### src/rtl/alu_reg.sv
// rtl/alu_reg.sv - 32-bit RV32I-style ALU with registered result and flags

typedef logic [3:0] alu_control_t;

module alu_reg #(
  parameter int N = 32
) (
  input  logic         clk,
  input  logic         rst_n,
  input  logic [N-1:0] a,
  input  logic [N-1:0] b,
  input  alu_control_t control,
  output logic [N-1:0] result,
  output logic         overflow,
  output logic         zero,
  output logic         equal
);

  localparam int SHW = 5;

  localparam alu_control_t OP_AND  = 4'b0001;
  localparam alu_control_t OP_OR   = 4'b0010;
  localparam alu_control_t OP_XOR  = 4'b0011;
  localparam alu_control_t OP_SLL  = 4'b0101;
  localparam alu_control_t OP_SRL  = 4'b0110;
  localparam alu_control_t OP_SRA  = 4'b0111;
  localparam alu_control_t OP_ADD  = 4'b1000;
  localparam alu_control_t OP_SUB  = 4'b1100;
  localparam alu_control_t OP_SLT  = 4'b1101;
  localparam alu_control_t OP_SLTU = 4'b1111;

  // Operation decode
  logic sub_mode;
  logic is_add;
  logic is_sub;
  logic shift_left;
  logic shift_arith;

  // Decode which datapath units are steered by the current control code
  always_comb begin
    is_add      = (control == OP_ADD);
    is_sub      = (control == OP_SUB);
    sub_mode    = (control == OP_SUB) || (control == OP_SLT) || (control == OP_SLTU);
    shift_left  = (control == OP_SLL);
    shift_arith = (control == OP_SRA);
  end

  // Adder/subtractor: ripple carry over generate/propagate terms.
  // Subtraction is a + ~b + 1, so the carry-in is the sub_mode bit.
  logic [N-1:0] b_eff;
  logic [N-1:0] gen_bit;
  logic [N-1:0] prop_bit;
  logic [N:0]   carry;
  logic [N-1:0] sum;

  assign b_eff    = b ^ {N{sub_mode}};
  assign gen_bit  = a & b_eff;
  assign prop_bit = a ^ b_eff;
  assign carry[0] = sub_mode;

  genvar gi;
  generate
    for (gi = 0; gi < N; gi++) begin : g_adder
      assign sum[gi]     = prop_bit[gi] ^ carry[gi];
      assign carry[gi+1] = gen_bit[gi] | (prop_bit[gi] & carry[gi]);
    end
  endgenerate

  // Signed overflow of the add/sub path: operands of equal sign (after the
  // b inversion for subtract) producing a result of the other sign.
  logic arith_ovf;
  assign arith_ovf = (a[N-1] == b_eff[N-1]) && (sum[N-1] != a[N-1]);

  // Comparator built on the subtractor. Signed less-than corrects the sign
  // bit by the overflow flag so it stays right when a - b wraps; unsigned
  // less-than is a borrow, i.e. no carry out of a + ~b + 1.
  logic less_signed;
  logic less_unsigned;
  assign less_signed   = sum[N-1] ^ arith_ovf;
  assign less_unsigned = ~carry[N];

  // Equality is a pure XOR reduction, independent of control.
  logic equal_d;
  assign equal_d = ~|(a ^ b);

  // Barrel shifter: one right-shifting log stage per amount bit. Left shifts
  // reuse it by bit-reversing the operand on the way in and out.
  logic [SHW-1:0] sh_amt;
  logic           fill_bit;
  logic [N-1:0]   sh_in;
  logic [N-1:0]   sh_out;
  logic [N-1:0]   stage [0:SHW];

  assign sh_amt   = b[SHW-1:0];
  assign fill_bit = shift_arith & a[N-1];

  // Present the operand to the right shifter, reversed for left shifts
  always_comb begin
    sh_in = '0;
    for (int i = 0; i < N; i++) begin
      sh_in[i] = shift_left ? a[N-1-i] : a[i];
    end
  end

  assign stage[0] = sh_in;

  genvar gk;
  generate
    for (gk = 0; gk < SHW; gk++) begin : g_shift
      localparam int S = 1 << gk;
      assign stage[gk+1] = sh_amt[gk] ? {{S{fill_bit}}, stage[gk][N-1:S]} : stage[gk];
    end
  endgenerate

  // Undo the input reversal so left shifts come out in natural bit order
  always_comb begin
    sh_out = '0;
    for (int i = 0; i < N; i++) begin
      sh_out[i] = shift_left ? stage[SHW][N-1-i] : stage[SHW][i];
    end
  end

  // Next-state result and overflow selection
  logic [N-1:0] result_d;
  logic         overflow_d;

  // Select the unit output for the current op; undefined codes give zero
  always_comb begin
    result_d   = '0;
    overflow_d = 1'b0;
    case (control)
      OP_AND:  result_d = a & b;
      OP_OR:   result_d = a | b;
      OP_XOR:  result_d = a ^ b;
      OP_SLL,
      OP_SRL,
      OP_SRA:  result_d = sh_out;
      OP_ADD:  result_d = sum;
      OP_SUB:  result_d = sum;
      OP_SLT:  result_d = {{(N-1){1'b0}}, less_signed};
      OP_SLTU: result_d = {{(N-1){1'b0}}, less_unsigned};
      default: result_d = '0;
    endcase
    overflow_d = (is_add || is_sub) && arith_ovf;
  end

  // Output registers: capture every edge, cleared asynchronously by reset
  always_ff @(posedge clk or negedge rst_n) begin
    if (!rst_n) begin
      result   <= '0;
      overflow <= 1'b0;
      zero     <= 1'b0;
      equal    <= 1'b0;
    end else begin
      result   <= result_d;
      overflow <= overflow_d;
      zero     <= ~|result_d;
      equal    <= equal_d;
    end
  end

endmodule

### config.mk
export PLATFORM = asap7
export DESIGN_NAME = alu_reg
export DESIGN_NICKNAME = d
export VERILOG_FILES = /design/src/rtl/alu_reg.sv
export SDC_FILE = /design/constraint.sdc
export NUM_CORES = 1
export LEC_CHECK = 0
export BUFFER_PORTS_ARGS = -buffer_cell BUFx2_ASAP7_75t_R
export CAP_MARGIN = 10
export CORE_UTILIZATION = 66
export CORNER = BC
export CTS_BUF_LIST = BUFx8_ASAP7_75t_R
export DETAILED_ROUTE_END_ITERATION = 8
export GPL_TIMING_DRIVEN = 0
export PLACE_DENSITY = 0.9
export REMOVE_ABC_BUFFERS = 1
export SLEW_MARGIN = 30
export SYNTH_ARGS = -nofsm -noshare
export SYNTH_HDL_FRONTEND = slang
export SYNTH_SLANG_ARGS = --single-unit
### constraint.sdc
# times in ps, capacitances in fF
create_clock -name clk -period 2280 [get_ports clk]
set_clock_uncertainty 5 [all_clocks]
set_input_delay 0 -clock clk [delete_from_list [all_inputs] [get_ports clk]]
set_output_delay 0 -clock clk [all_outputs]
set_load 0.5 [all_outputs]
======== Word level (Yosys, flattened, before mapping) ========
Index checks and enable logic that the tools add are counted.
word-level totals
  word-level logic and storage cells ...... 202
  flip-flop bits (word level) ............. 35
  output and inout port bits .............. 35
  input bits .............................. 70
cells by class
  equal/unequal tests ..................... 12
  bitwise logic cells ..................... 105
  reduce and logical (&&, ||, !) cells .... 11
  multiplexer cells ....................... 70
operators with widths
  kind                                                                   number
  32-bit case mux with 7 select lines                                    1
  32-bit two-way mux                                                     5
  32-bit XOR                                                             3
  32-bit AND                                                             2
  1-bit two-way mux                                                      64
  32-bit OR reduction                                                    2
  1-bit AND                                                              33
  1-bit XOR                                                              33
  1-bit OR                                                               32
  32-bit OR                                                              1
  4-bit equality test, second input constant                             4
  4-bit by 3-bit equality test with 1-bit output, second input constant  3
  4-bit by 2-bit equality test with 1-bit output, second input constant  2
  4-bit by 1-bit equality test with 1-bit output, second input constant  1
  1-bit logical OR                                                       3
  3-bit OR reduction                                                     1
  1-bit logical AND                                                      2
  1-bit logical NOT                                                      2
  2-bit OR reduction                                                     1
  1-bit equality test                                                    1
  1-bit inequality test                                                  1
  1-bit inverter                                                         1

======== Logic depth before layout (Yosys ltp) ========
Gate-level depths: netlist of the first run.
  word-level depth ........................ 74
  gate-level depth with buffers ........... 68

======== Worst setup path before layout of the first run ========
Ideal clock, no wire load.
  path type ............................... input -> register
  from .................................... input port control[3]
  to ...................................... register zero
  cell stages on the path ................. 68
  arrival time ............................ 1192.8 ps
  required time ........................... 2260.1 ps
  setup slack ............................. 1067.3 ps
  path buffers ............................ 4
  cells stage by stage .................... BUFx2 > BUFx2 > NAND2x1 > AO21x1 > BUFx2 > BUFx2 > XNOR2x2 > FAx1 > FAx1 > INVx1 > FAx1 > INVx1 > FAx1 > FAx1 > FAx1 > INVx1 > FAx1 > INVx1 > [32 not listed] > FAx1 > INVx1 > FAx1 > INVx1 > FAx1 > INVx1 > FAx1 > INVx1 > FAx1 > INVx1 > FAx1 > MAJx2 > XOR2x2 > AOI221x1 > AND4x1 > AND5x1 > AND4x1 > AND4x2
on the way
  word-level cells in the longest chain between the ends .. 74
  elaborated cells on any way between the ends .. 191
ends and longest elaborated chain
  what                                   line     RTL
  start, declared                        12       input alu_control_t control,
  4-bit equality test                    43, 131
  1-bit logical OR (2 in series)         43       sub_mode = (control == OP_SUB) || (control == OP_SLT) || (control == OP_SLTU);
  32-bit XOR                             56       assign b_eff = b ^ {N{sub_mode}};
  32-bit XOR                             58       assign prop_bit = a ^ b_eff;
  1-bit AND                              65       assign carry[gi+1] = gen_bit[gi] | (prop_bit[gi] & carry[gi]);
  1-bit OR                               65
  1-bit AND                              65
  1-bit OR                               65
  [57 not listed]                        n/a
  1-bit OR                               65
  1-bit XOR                              64       assign sum[gi] = prop_bit[gi] ^ carry[gi];
  1-bit inequality test                  72       assign arith_ovf = (a[N-1] == b_eff[N-1]) && (sum[N-1] != a[N-1]);
  1-bit logical AND                      72
  1-bit XOR                              79       assign less_signed = sum[N-1] ^ arith_ovf;
  32-bit case mux with 7 select lines *  131      case (control)
  32-bit OR reduction *                  157      zero <= ~|result_d;
  1-bit logical NOT *                    157
  end signal, assigned                   157
  end, declared                          15       output logic zero,
Every way passes the cells marked *; elsewhere a longest branch is shown, timed or not.

======== Worst setup path after layout of the first run ========
  from .................................... input port control[0]
  to ...................................... register zero
The elaborated chain is that of the path after synthesis.

==> results.cfg, run 1 <==
[timing]
setup_ws_ps = 924
fin_hold_ws_ps = -0.601
setup_violations = 0
relSlewSlack = 0.393
period_minus_slack_ps = 1356
finalSetupTns_ps = 0
tightest_slew_ps = 194
final_max_slew_viol_count = 0
rsz0062_at_grt = false
fin_crit_sh = 0.595
fmax_ghz = 0.738
finalHoldViolCount = 5

[die]
die_w_um = 14.9
fp.dieH_um = 14.9
pin_count = 105
rows = 47
start_util = 0.673
dieArea_um2 = 222
core_um2 = 163

[run_status]
violations = negative hold slack
status = finished, violations left

[yosys]
syn_inst = 959
yosys.cell_types.count = 47
synth_simple_gate_area_frac = 0.215
ys_warn_count = 1
ys.flop_type = DFFASRHQNx1
synth_comb_area_leader = compound AO/OA/AOI/OAI gates
ys_ff_latch = 35
synth_xor_area_frac = 0.0803
ys_seq_area_frac = 0.121
async_flop_share = 1.00
synth_compound_area_frac = 0.410
synthAdderAreaFrac = 0.0551
netlist_area_um2 = 110
synth_area_per_cell_um2 = 0.115

[worst_setup_path]
path_max_fanout = 34
crit_type = input port to register
critPathTopFamily = adder cells
slowest_delay_ps = 77
critPathLaunchType = input port
crit_buf_inv = 27
slowest_stage = AO21x2
required_ps = 2296
critPathCaptureType = register
arrival_ps = 1372
crit_top_cell = FAx1

[power_and_ir_drop]
total_leakage_power_nw = 69.5
vdd_drop_max_v = 0.000379
fin_total_pwr_mw = 0.125
cellPowerDensity_nw_per_um2 = 1070

[routing]
wire_per_inst_um = 2.82
ant_nets = 0
drtIter0Drc = 501
vias = 10600
drcViolationCount = 0
firstDrtPassIters = 4
drt_wl_total_um = 3170
via_per_inst = 9.45

[final_layout]
mostFrequentLayoutCell = INVx1
syn_to_final_growth_pct = 6.66
drive_gt1_frac = 0.415
regArea_um2 = 13.3
final_core_util = 0.718
multiInputGateArea_um2 = 83.5
antenna_cells = 0
n_fill_cell = 840
final_cell_mix = INVx1, BUFx2, AO21x1
finalNetCount = 1128

[grt]
grt_max_degree = 63
gr-total-overflow = 0
grt_pass1_wl_um = 4680
grt_pass1_vias = 8903
grtUsageTotal = 0.163

[clocking]
clock-sinks = 35
ctsHtreeMaxLevel = 2
cts_tree = done
clk_pin_slew_ps = 11
root_buffer = BUFx8
cts_resized = 0
numCtsBuffers = 5
clockBufferDepth = 2

[place]
gp_congestion = 0.677
post-dp-hpwl_um = 2440
place_ws_ps = 897
io_buffer_count = 104

[job]
maxCapViolations = 0

[min_path]
hold_path_class = input port to async pin
==> flip-flops by register name, indices dropped and copies added, names as in the netlist <==
| signal | cells |
|---|---|
| result | 32 |
| overflow | 1 |
| equal | 1 |
| zero | 1 |
==> worst paths after layout <==
check / startpoint / endpoint / slack, ps / cells past startpoint
min in group clk: a[14] / result[14] / 1 / 5
worst min-delay path: rst_n / result[25] / -0.6 / 3
worst max-delay path: control[0] / zero / 924 / 65
max in group asynchronous: rst_n / result[26] / 2247 / 3
==> through the flow <==
stage | area [um^2] | std cells
after floorplan | 104 | 905
final | 117 | 1124
after detailed placement | 115 | 1103
after global routing | 117 | 1124
after global placement | 115 | 1103
after CTS | 117 | 1122
==> cell type report <==
class / instances / area share
Tap cell: 94 / 0.0234
Clock buffer: 6 / 0.00896
Timing Repair Buffer: 117 / 0.0746
Sequential cell: 35 / 0.113
Inverter: 140 / 0.0527
Multi-Input combinational cell: 695 / 0.713
Clock inverter: 2 / 0.00112
Tie cell: 35 / 0.0131
==> power breakdown <==
group | leakage (nW) | switching (mW) | internal (mW)
Combinational | 64.7 | 0.0441 | 0.0390
Clock | 0.995 | 0.00791 | 0.0122
Sequential | 3.84 | 0.000876 | 0.0206
Total | 69.5 | 0.0529 | 0.0719
==> per-layer routing <==
metal	GRT usage	vias to the layer above	wire [um]	share of wire
M1	-	3597	-	-
M2	0.355	5436	832	0.26
M3	0.339	1392	1540	0.49
M4	0.0363	194	602	0.19
M5	0.0629	2	196	0.062
M6	0	0	0	0
M7	0	-	0	0
==> logic make-up (layout without fill, tap and decap cells) <==
| logic type | Yosys count | in the layout |
|---|---|---|
| compound gates | 358 | 358 |
| simple gates | 252 | 252 |
| buf+inv | 228 | 265 |
| xor+xnor | 55 | 55 |
| flops | 35 | 35 |
| fa+ha+maj | 30 | 30 |
| other cells | 1 | 35 |
==> timing repair <==
item,in CTS,in global routing
endpoints found under the hold margin,42,0
setup buffers,0,0
hold buffers,11,0
==> synth_stat cells, types with 22 or more instances <==
cell	instances	area, um^2
INVx1	139	6.08
AO21x1	81	7.09
BUFx2	78	5.69
OA211x2	68	7.93
NAND2x1	54	4.72
OA21x2	38	3.88
DFFASRHQNx1	35	13.3
OR2x2	35	3.06
OR3x1	35	3.06
OA33x2	34	4.96
XNOR2x2	33	5.29
FAx1	29	5.92
AND2x2	26	2.27
OR5x1	26	3.03
AND3x1	23	2.01
XOR2x2	22	3.53
(Power assumes the default switching activity.)
==> run 2, diff against run 1 <==
ABC_AREA = 1   (was not set)
CORE_UTILIZATION = 62   (was 66)
PLACE_DENSITY = 0.85   (was 0.9)
clock period = 1320 ps   (was 2280 ps; I/O delays follow)
==> run 2 against run 1 <==
  * The run now ends clean
  * Via count grew 5.8%
  * Wire length grew 7.7%
  * Die area grew 24%
  * First-iteration DRC count shrank 60%
  * Clock-buffer cell count is the same
==> results.cfg, run 2 <==
[clocking]
clockBufferDepth = 2
clk_pin_slew_ps = 12
cts_tree = done
clock-sinks = 35
ctsHtreeMaxLevel = 2
root_buffer = BUFx8
numCtsBuffers = 5
postCtsSetupBuffers = 0

[timing]
setup_violations = 0
finalSetupTns_ps = 0
final_max_slew_viol_count = 0
setup_ws_ps = 68.1
finalHoldViolCount = 0
relSlewSlack = 0.341
fin_hold_ws_ps = 0.0333
tightest_slew_ps = 211
fmax_ghz = 0.799
period_minus_slack_ps = 1252
fin_crit_sh = 0.948
rsz0062_at_grt = false

[final_layout]
mostFrequentLayoutCell = OAI21x1
final_cell_mix = OAI21x1, AOI21x1, INVx1
antenna_cells = 0
regMostFlops = result
largest_reg_flops = 32
drive_gt1_frac = 0.227
finalNetCount = 1344
finalInstanceArea_um2 = 145
final_core_util = 0.698
syn_to_final_growth_pct = 9.93
final_cells = 1351

[yosys]
ys_warn_count = 1
ys.flop_type = DFFASRHQNx1
synth_common_cells = OAI21x1, AOI21x1, INVx1, NAND2x1, NOR2x1
yosys.area.top_type_share = 0.208
ys_ff_latch = 35
async_flop_share = 1.00
synth_top_area_cell = OAI21x1
yosys.cell_types.count = 34
syn_inst = 1156
synth_top_cells_by_area = OAI21x1, AOI21x1, DFFASRHQNx1
yosysMostFrequentCell = OAI21x1
synth_area_per_cell_um2 = 0.114
ys_seq_area_frac = 0.100
netlist_area_um2 = 132

[die]
die_w_um = 16.6
dieArea_um2 = 275
pin_count = 105
start_util = 0.635
rows = 53
core_um2 = 208
fp.dieH_um = 16.6

[worst_setup_path]
slowest_stage = BUFx3
slowest_delay_ps = 57
crit_top_cell = FAx1
required_ps = 1347
crit_type = input port to register
critPathCaptureType = register
arrival_ps = 1279
critPathLaunchType = input port
path_max_fanout = 51

[place]
post-dp-hpwl_um = 2660
dp_cells = 1323
place_ws_ps = 1.04
placed_area_um2 = 141
io_buffer_count = 104
gp_congestion = 0.605

[grt]
grtUsageTotal = 0.146
grt_pass1_wl_um = 5230
grt_max_degree = 52
gr-total-overflow = 0
grt_pass1_vias = 9912

[power_and_ir_drop]
vdd_drop_max_v = 0.000797
total_leakage_power_nw = 85.3
sequentialPowerShare = 0.150
power_frac_comb = 0.703
fin_total_pwr_mw = 0.236
switchingPower_mw = 0.115
swShare = 0.489
internal_power_mw = 0.121
clkPwrFrac = 0.148
cellPowerDensity_nw_per_um2 = 1630

[routing]
wire_per_inst_um = 2.53
via_per_inst = 8.32
drtIter0Drc = 198
drt_wl_total_um = 3420
firstDrtPassIters = 4
drcViolationCount = 0
ant_nets = 0
vias = 11200

[min_path]
hold_path_class = input port to register

[run_status]
status = completed

[job]
maxCapViolations = 0
-- run 2: final cells by class --
type,count,area [um^2]
clock buffers,6,1.05
clock inverters,1,0.0583
fillers,1055,62.7
inverters,137,6.11
multi-input cells,894,106
flip-flops and latches,35,13.3
well taps,106,3.09
tie cells,35,1.53
repair buffers,137,14.3
-- run 2: worst paths after layout --
path                       start    endpoint  slack, ps  depth (start not counted)
max in group asynchronous  rst_n  result[21]       1269                          4
max                         b[0]        zero         68                         70
min                        a[24]  result[24]       0.03                          4
min in group asynchronous  rst_n   result[8]          8                          4
-- run 2: kinds of logic after synthesis --
| group | count (synthesis) | synth area share |
|---|---|---|
| compound gates | 517 | 0.453 |
| xor+xnor | 65 | 0.0790 |
| buf+inv | 226 | 0.100 |
| other cells | 1 | 0.000331 |
| simple gates | 283 | 0.222 |
| fa+ha+maj | 29 | 0.0448 |
| flops | 35 | 0.100 |
-- run 2: worst max-delay path: cells and delay by family --
family / cells / cell delay [ps]
buffers and inverters: 28 / 473
adders and majority gates: 29 / 594
and+or+nand+nor: 10 / 141
AOI/OAI and AO/OA: 3 / 46
-- run 2: per-layer routing --
| layer | vias to the layer above | GRT usage | wire length, um |
|---|---|---|---|
| M1 | 4026 | - | - |
| M2 | 6112 | 0.327 | 999 |
| M3 | 1013 | 0.311 | 1760 |
| M4 | 86 | 0.0428 | 562 |
| M5 | 0 | 0.0246 | 89 |
| M6 | 0 | 0 | 0 |
| M7 | - | 0 | 0 |
-- run 2: power by group through the flow --
stage | sequential (mW) | combinational, mW | clock [mW]
finish | 0.0354 | 0.166 | 0.0349
CTS | 0.0355 | 0.163 | 0.0345
global placement | 0.0360 | 0.164 | 0
detailed placement | 0.0361 | 0.162 | 0
global route | 0.0356 | 0.172 | 0.0358
floorplan | 0.0359 | 0.125 | 0
-- run 2: what timing repair did --
| item | CTS | global route |
|---|---|---|
| endpoints found under the hold margin | 45 | 3 |
| hold buffers | 14 | 1 |
| resized for setup | 0 | 0 |
==> run 3, diff against run 2 <==
CORE_UTILIZATION = 67   (was 62)
PLACE_DENSITY = 0.91   (was 0.85)
RECOVER_POWER = 25   (was not set)
clock period = 1458 ps   (was 1320 ps; I/O delays follow)
==> run 3 against run 2 <==
  * The run now ends with negative hold slack unresolved
  * Setup slack improved by 140 ps
  * Final cell count is 0.15% lower
  * Non-clock buffer count increased by 2
  * Wire length increased by 2.8%
  * Hold slack worse by 1.9 ps
  * Die area fell by 6.6%
  * Critical path depth unchanged
  * Largest power group unchanged
  * First-iteration DRC count up 60%
  * Combinational power decreased by 8%
  * Sequential share of layout area down 0.051 points
  * Clock-buffer cell count is the same
  * Critical path type unchanged
==> results.cfg, run 3 (same netlist as run 2, synthesis figures left out) <==
[run_status]
status = finished, violations left
violations = negative hold slack

[final_layout]
final_cell_mix = OAI21x1, AOI21x1, INVx1
multiInputGateArea_um2 = 106
regMostFlops = result
n_fill_cell = 921
largest_reg_flops = 32
finalNetCount = 1346
finalInstanceArea_um2 = 146
antenna_cells = 0
regArea_um2 = 13.3
mostFrequentLayoutCell = OAI21x1
drive_gt1_frac = 0.228
syn_to_final_growth_pct = 10.5

[clocking]
ctsHtreeMaxLevel = 2
root_buffer = BUFx8
clk_pin_slew_ps = 12
cts_resized = 0
numCtsBuffers = 5
clock-sinks = 35
clockBufferDepth = 2
cts_tree = done

[job]
maxCapViolations = 0

[die]
rows = 51
start_util = 0.686
dieArea_um2 = 257
die_w_um = 16.0
fp.dieH_um = 16.0
pin_count = 105
core_um2 = 193

[worst_setup_path]
path_max_fanout = 32
required_ps = 1483
arrival_ps = 1279
critPathCaptureType = register
critPathLaunchType = input port
cp-startpoint = control[3]
slowest_stage = AND2x2
slowest_delay_ps = 58
crit_top_cell = FAx1
crit_type = input port to register

[power_and_ir_drop]
fin_total_pwr_mw = 0.215
swShare = 0.491
internal_power_mw = 0.109
vdd_drop_max_v = 0.000800
cellPowerDensity_nw_per_um2 = 1480
switchingPower_mw = 0.106
clkPwrFrac = 0.147
sequentialPowerShare = 0.149
total_leakage_power_nw = 86.7
power_frac_comb = 0.704

[routing]
drcViolationCount = 0
drtIter0Drc = 317
m3WireLength_um = 1830
vias = 11500
ant_nets = 0
m4_wirelength_um = 580
m2Wirelength_um = 971
via_per_inst = 8.49
wire_per_inst_um = 2.60
firstDrtPassIters = 4
drt_wl_total_um = 3510

[timing]
fin_hold_ws_ps = -1.85
finalSetupTns_ps = 0
finalHoldViolCount = 3
period_minus_slack_ps = 1253
fin_crit_sh = 0.860
final_max_slew_viol_count = 0
fmax_ghz = 0.798
setup_violations = 0
relSlewSlack = 0.359
rsz0062_at_grt = false
tightest_slew_ps = 205

[grt]
grt_max_degree = 46
grt_pass1_wl_um = 5380
grt_pass1_vias = 10100
grtUsageTotal = 0.161
gr-total-overflow = 0

[place]
gp_congestion = 0.620
io_buffer_count = 104
post-dp-hpwl_um = 2730
placed_area_um2 = 142

[min_path]
hold_path_class = input port to async pin
[run 3: cell count changes in the layout (fill, tap and decap cells not counted), sizes merged]
cell  change
BUF       +2
[run 3: repair_timing]
item,in CTS,in global routing
endpoints found under the setup margin,0,0
setup buffers,0,0
hold buffers,14,0
hold endpoints to repair,45,0
[run 3: how the worst max path moves through the flow]
stage / end / slack, ps / cells after the start
5_1_grt: zero / 149 / 71
4_1_cts: zero / 173 / 69
2_1_floorplan: zero / 176 / 68
6_report: zero / 205 / 70
3_5_place_dp: zero / 141 / 69
3_3_place_gp: zero / -111 / 70
[run 3: critical path: cells and delay by family]
| family | cells | cell delay (ps) |
|---|---|---|
| adders and majority gates | 29 | 594 |
| and+or+nand+nor | 11 | 201 |
| xor gates and xnor gates | 1 | 43 |
| buffers and inverters | 27 | 397 |
| AOI/OAI and AO/OA | 2 | 24 |
[run 3: area by class of cell]
class	count	share of cell area
sequential	35	0.0909
inverter	137	0.0419
clock buffer	6	0.00719
tap	102	0.0204
timing repair buffer	139	0.105
clock inverter	1	0.000400
tie	35	0.0105
multi-input combinational	894	0.724
[run 3: per-layer routing]
metal / track usage / vias to the layer above / part of all wire
M1: - / 4034 / -
M2: 0.357 / 6150 / 0.28
M3: 0.345 / 1147 / 0.52
M4: 0.0434 / 117 / 0.17
M5: 0.0333 / 4 / 0.033
M6: 0 / 0 / 0.0017
M7: 0 / - / 0
[run 3: per-stage QoR]
step / worst slack, ps / util / cells
6_report: 205 / 0.758 / 1349
5_1_grt: 149 / 0.758 / 1349
4_1_cts: 173 / 0.748 / 1343
3_5_place_dp: 141 / 0.737 / 1322
3_3_place_gp: -111 / 0.711 / 1307
2_1_floorplan: 176 / - / 1101
[run 3: power groups by stage]
stage	registers, mW	clock network (mW)	logic, mW
3_5_place_dp	0.0327	0	0.147
2_1_floorplan	0.0325	0	0.113
6_report	0.0322	0.0316	0.152
4_1_cts	0.0322	0.0312	0.148
3_3_place_gp	0.0326	0	0.148
5_1_grt	0.0323	0.0326	0.156
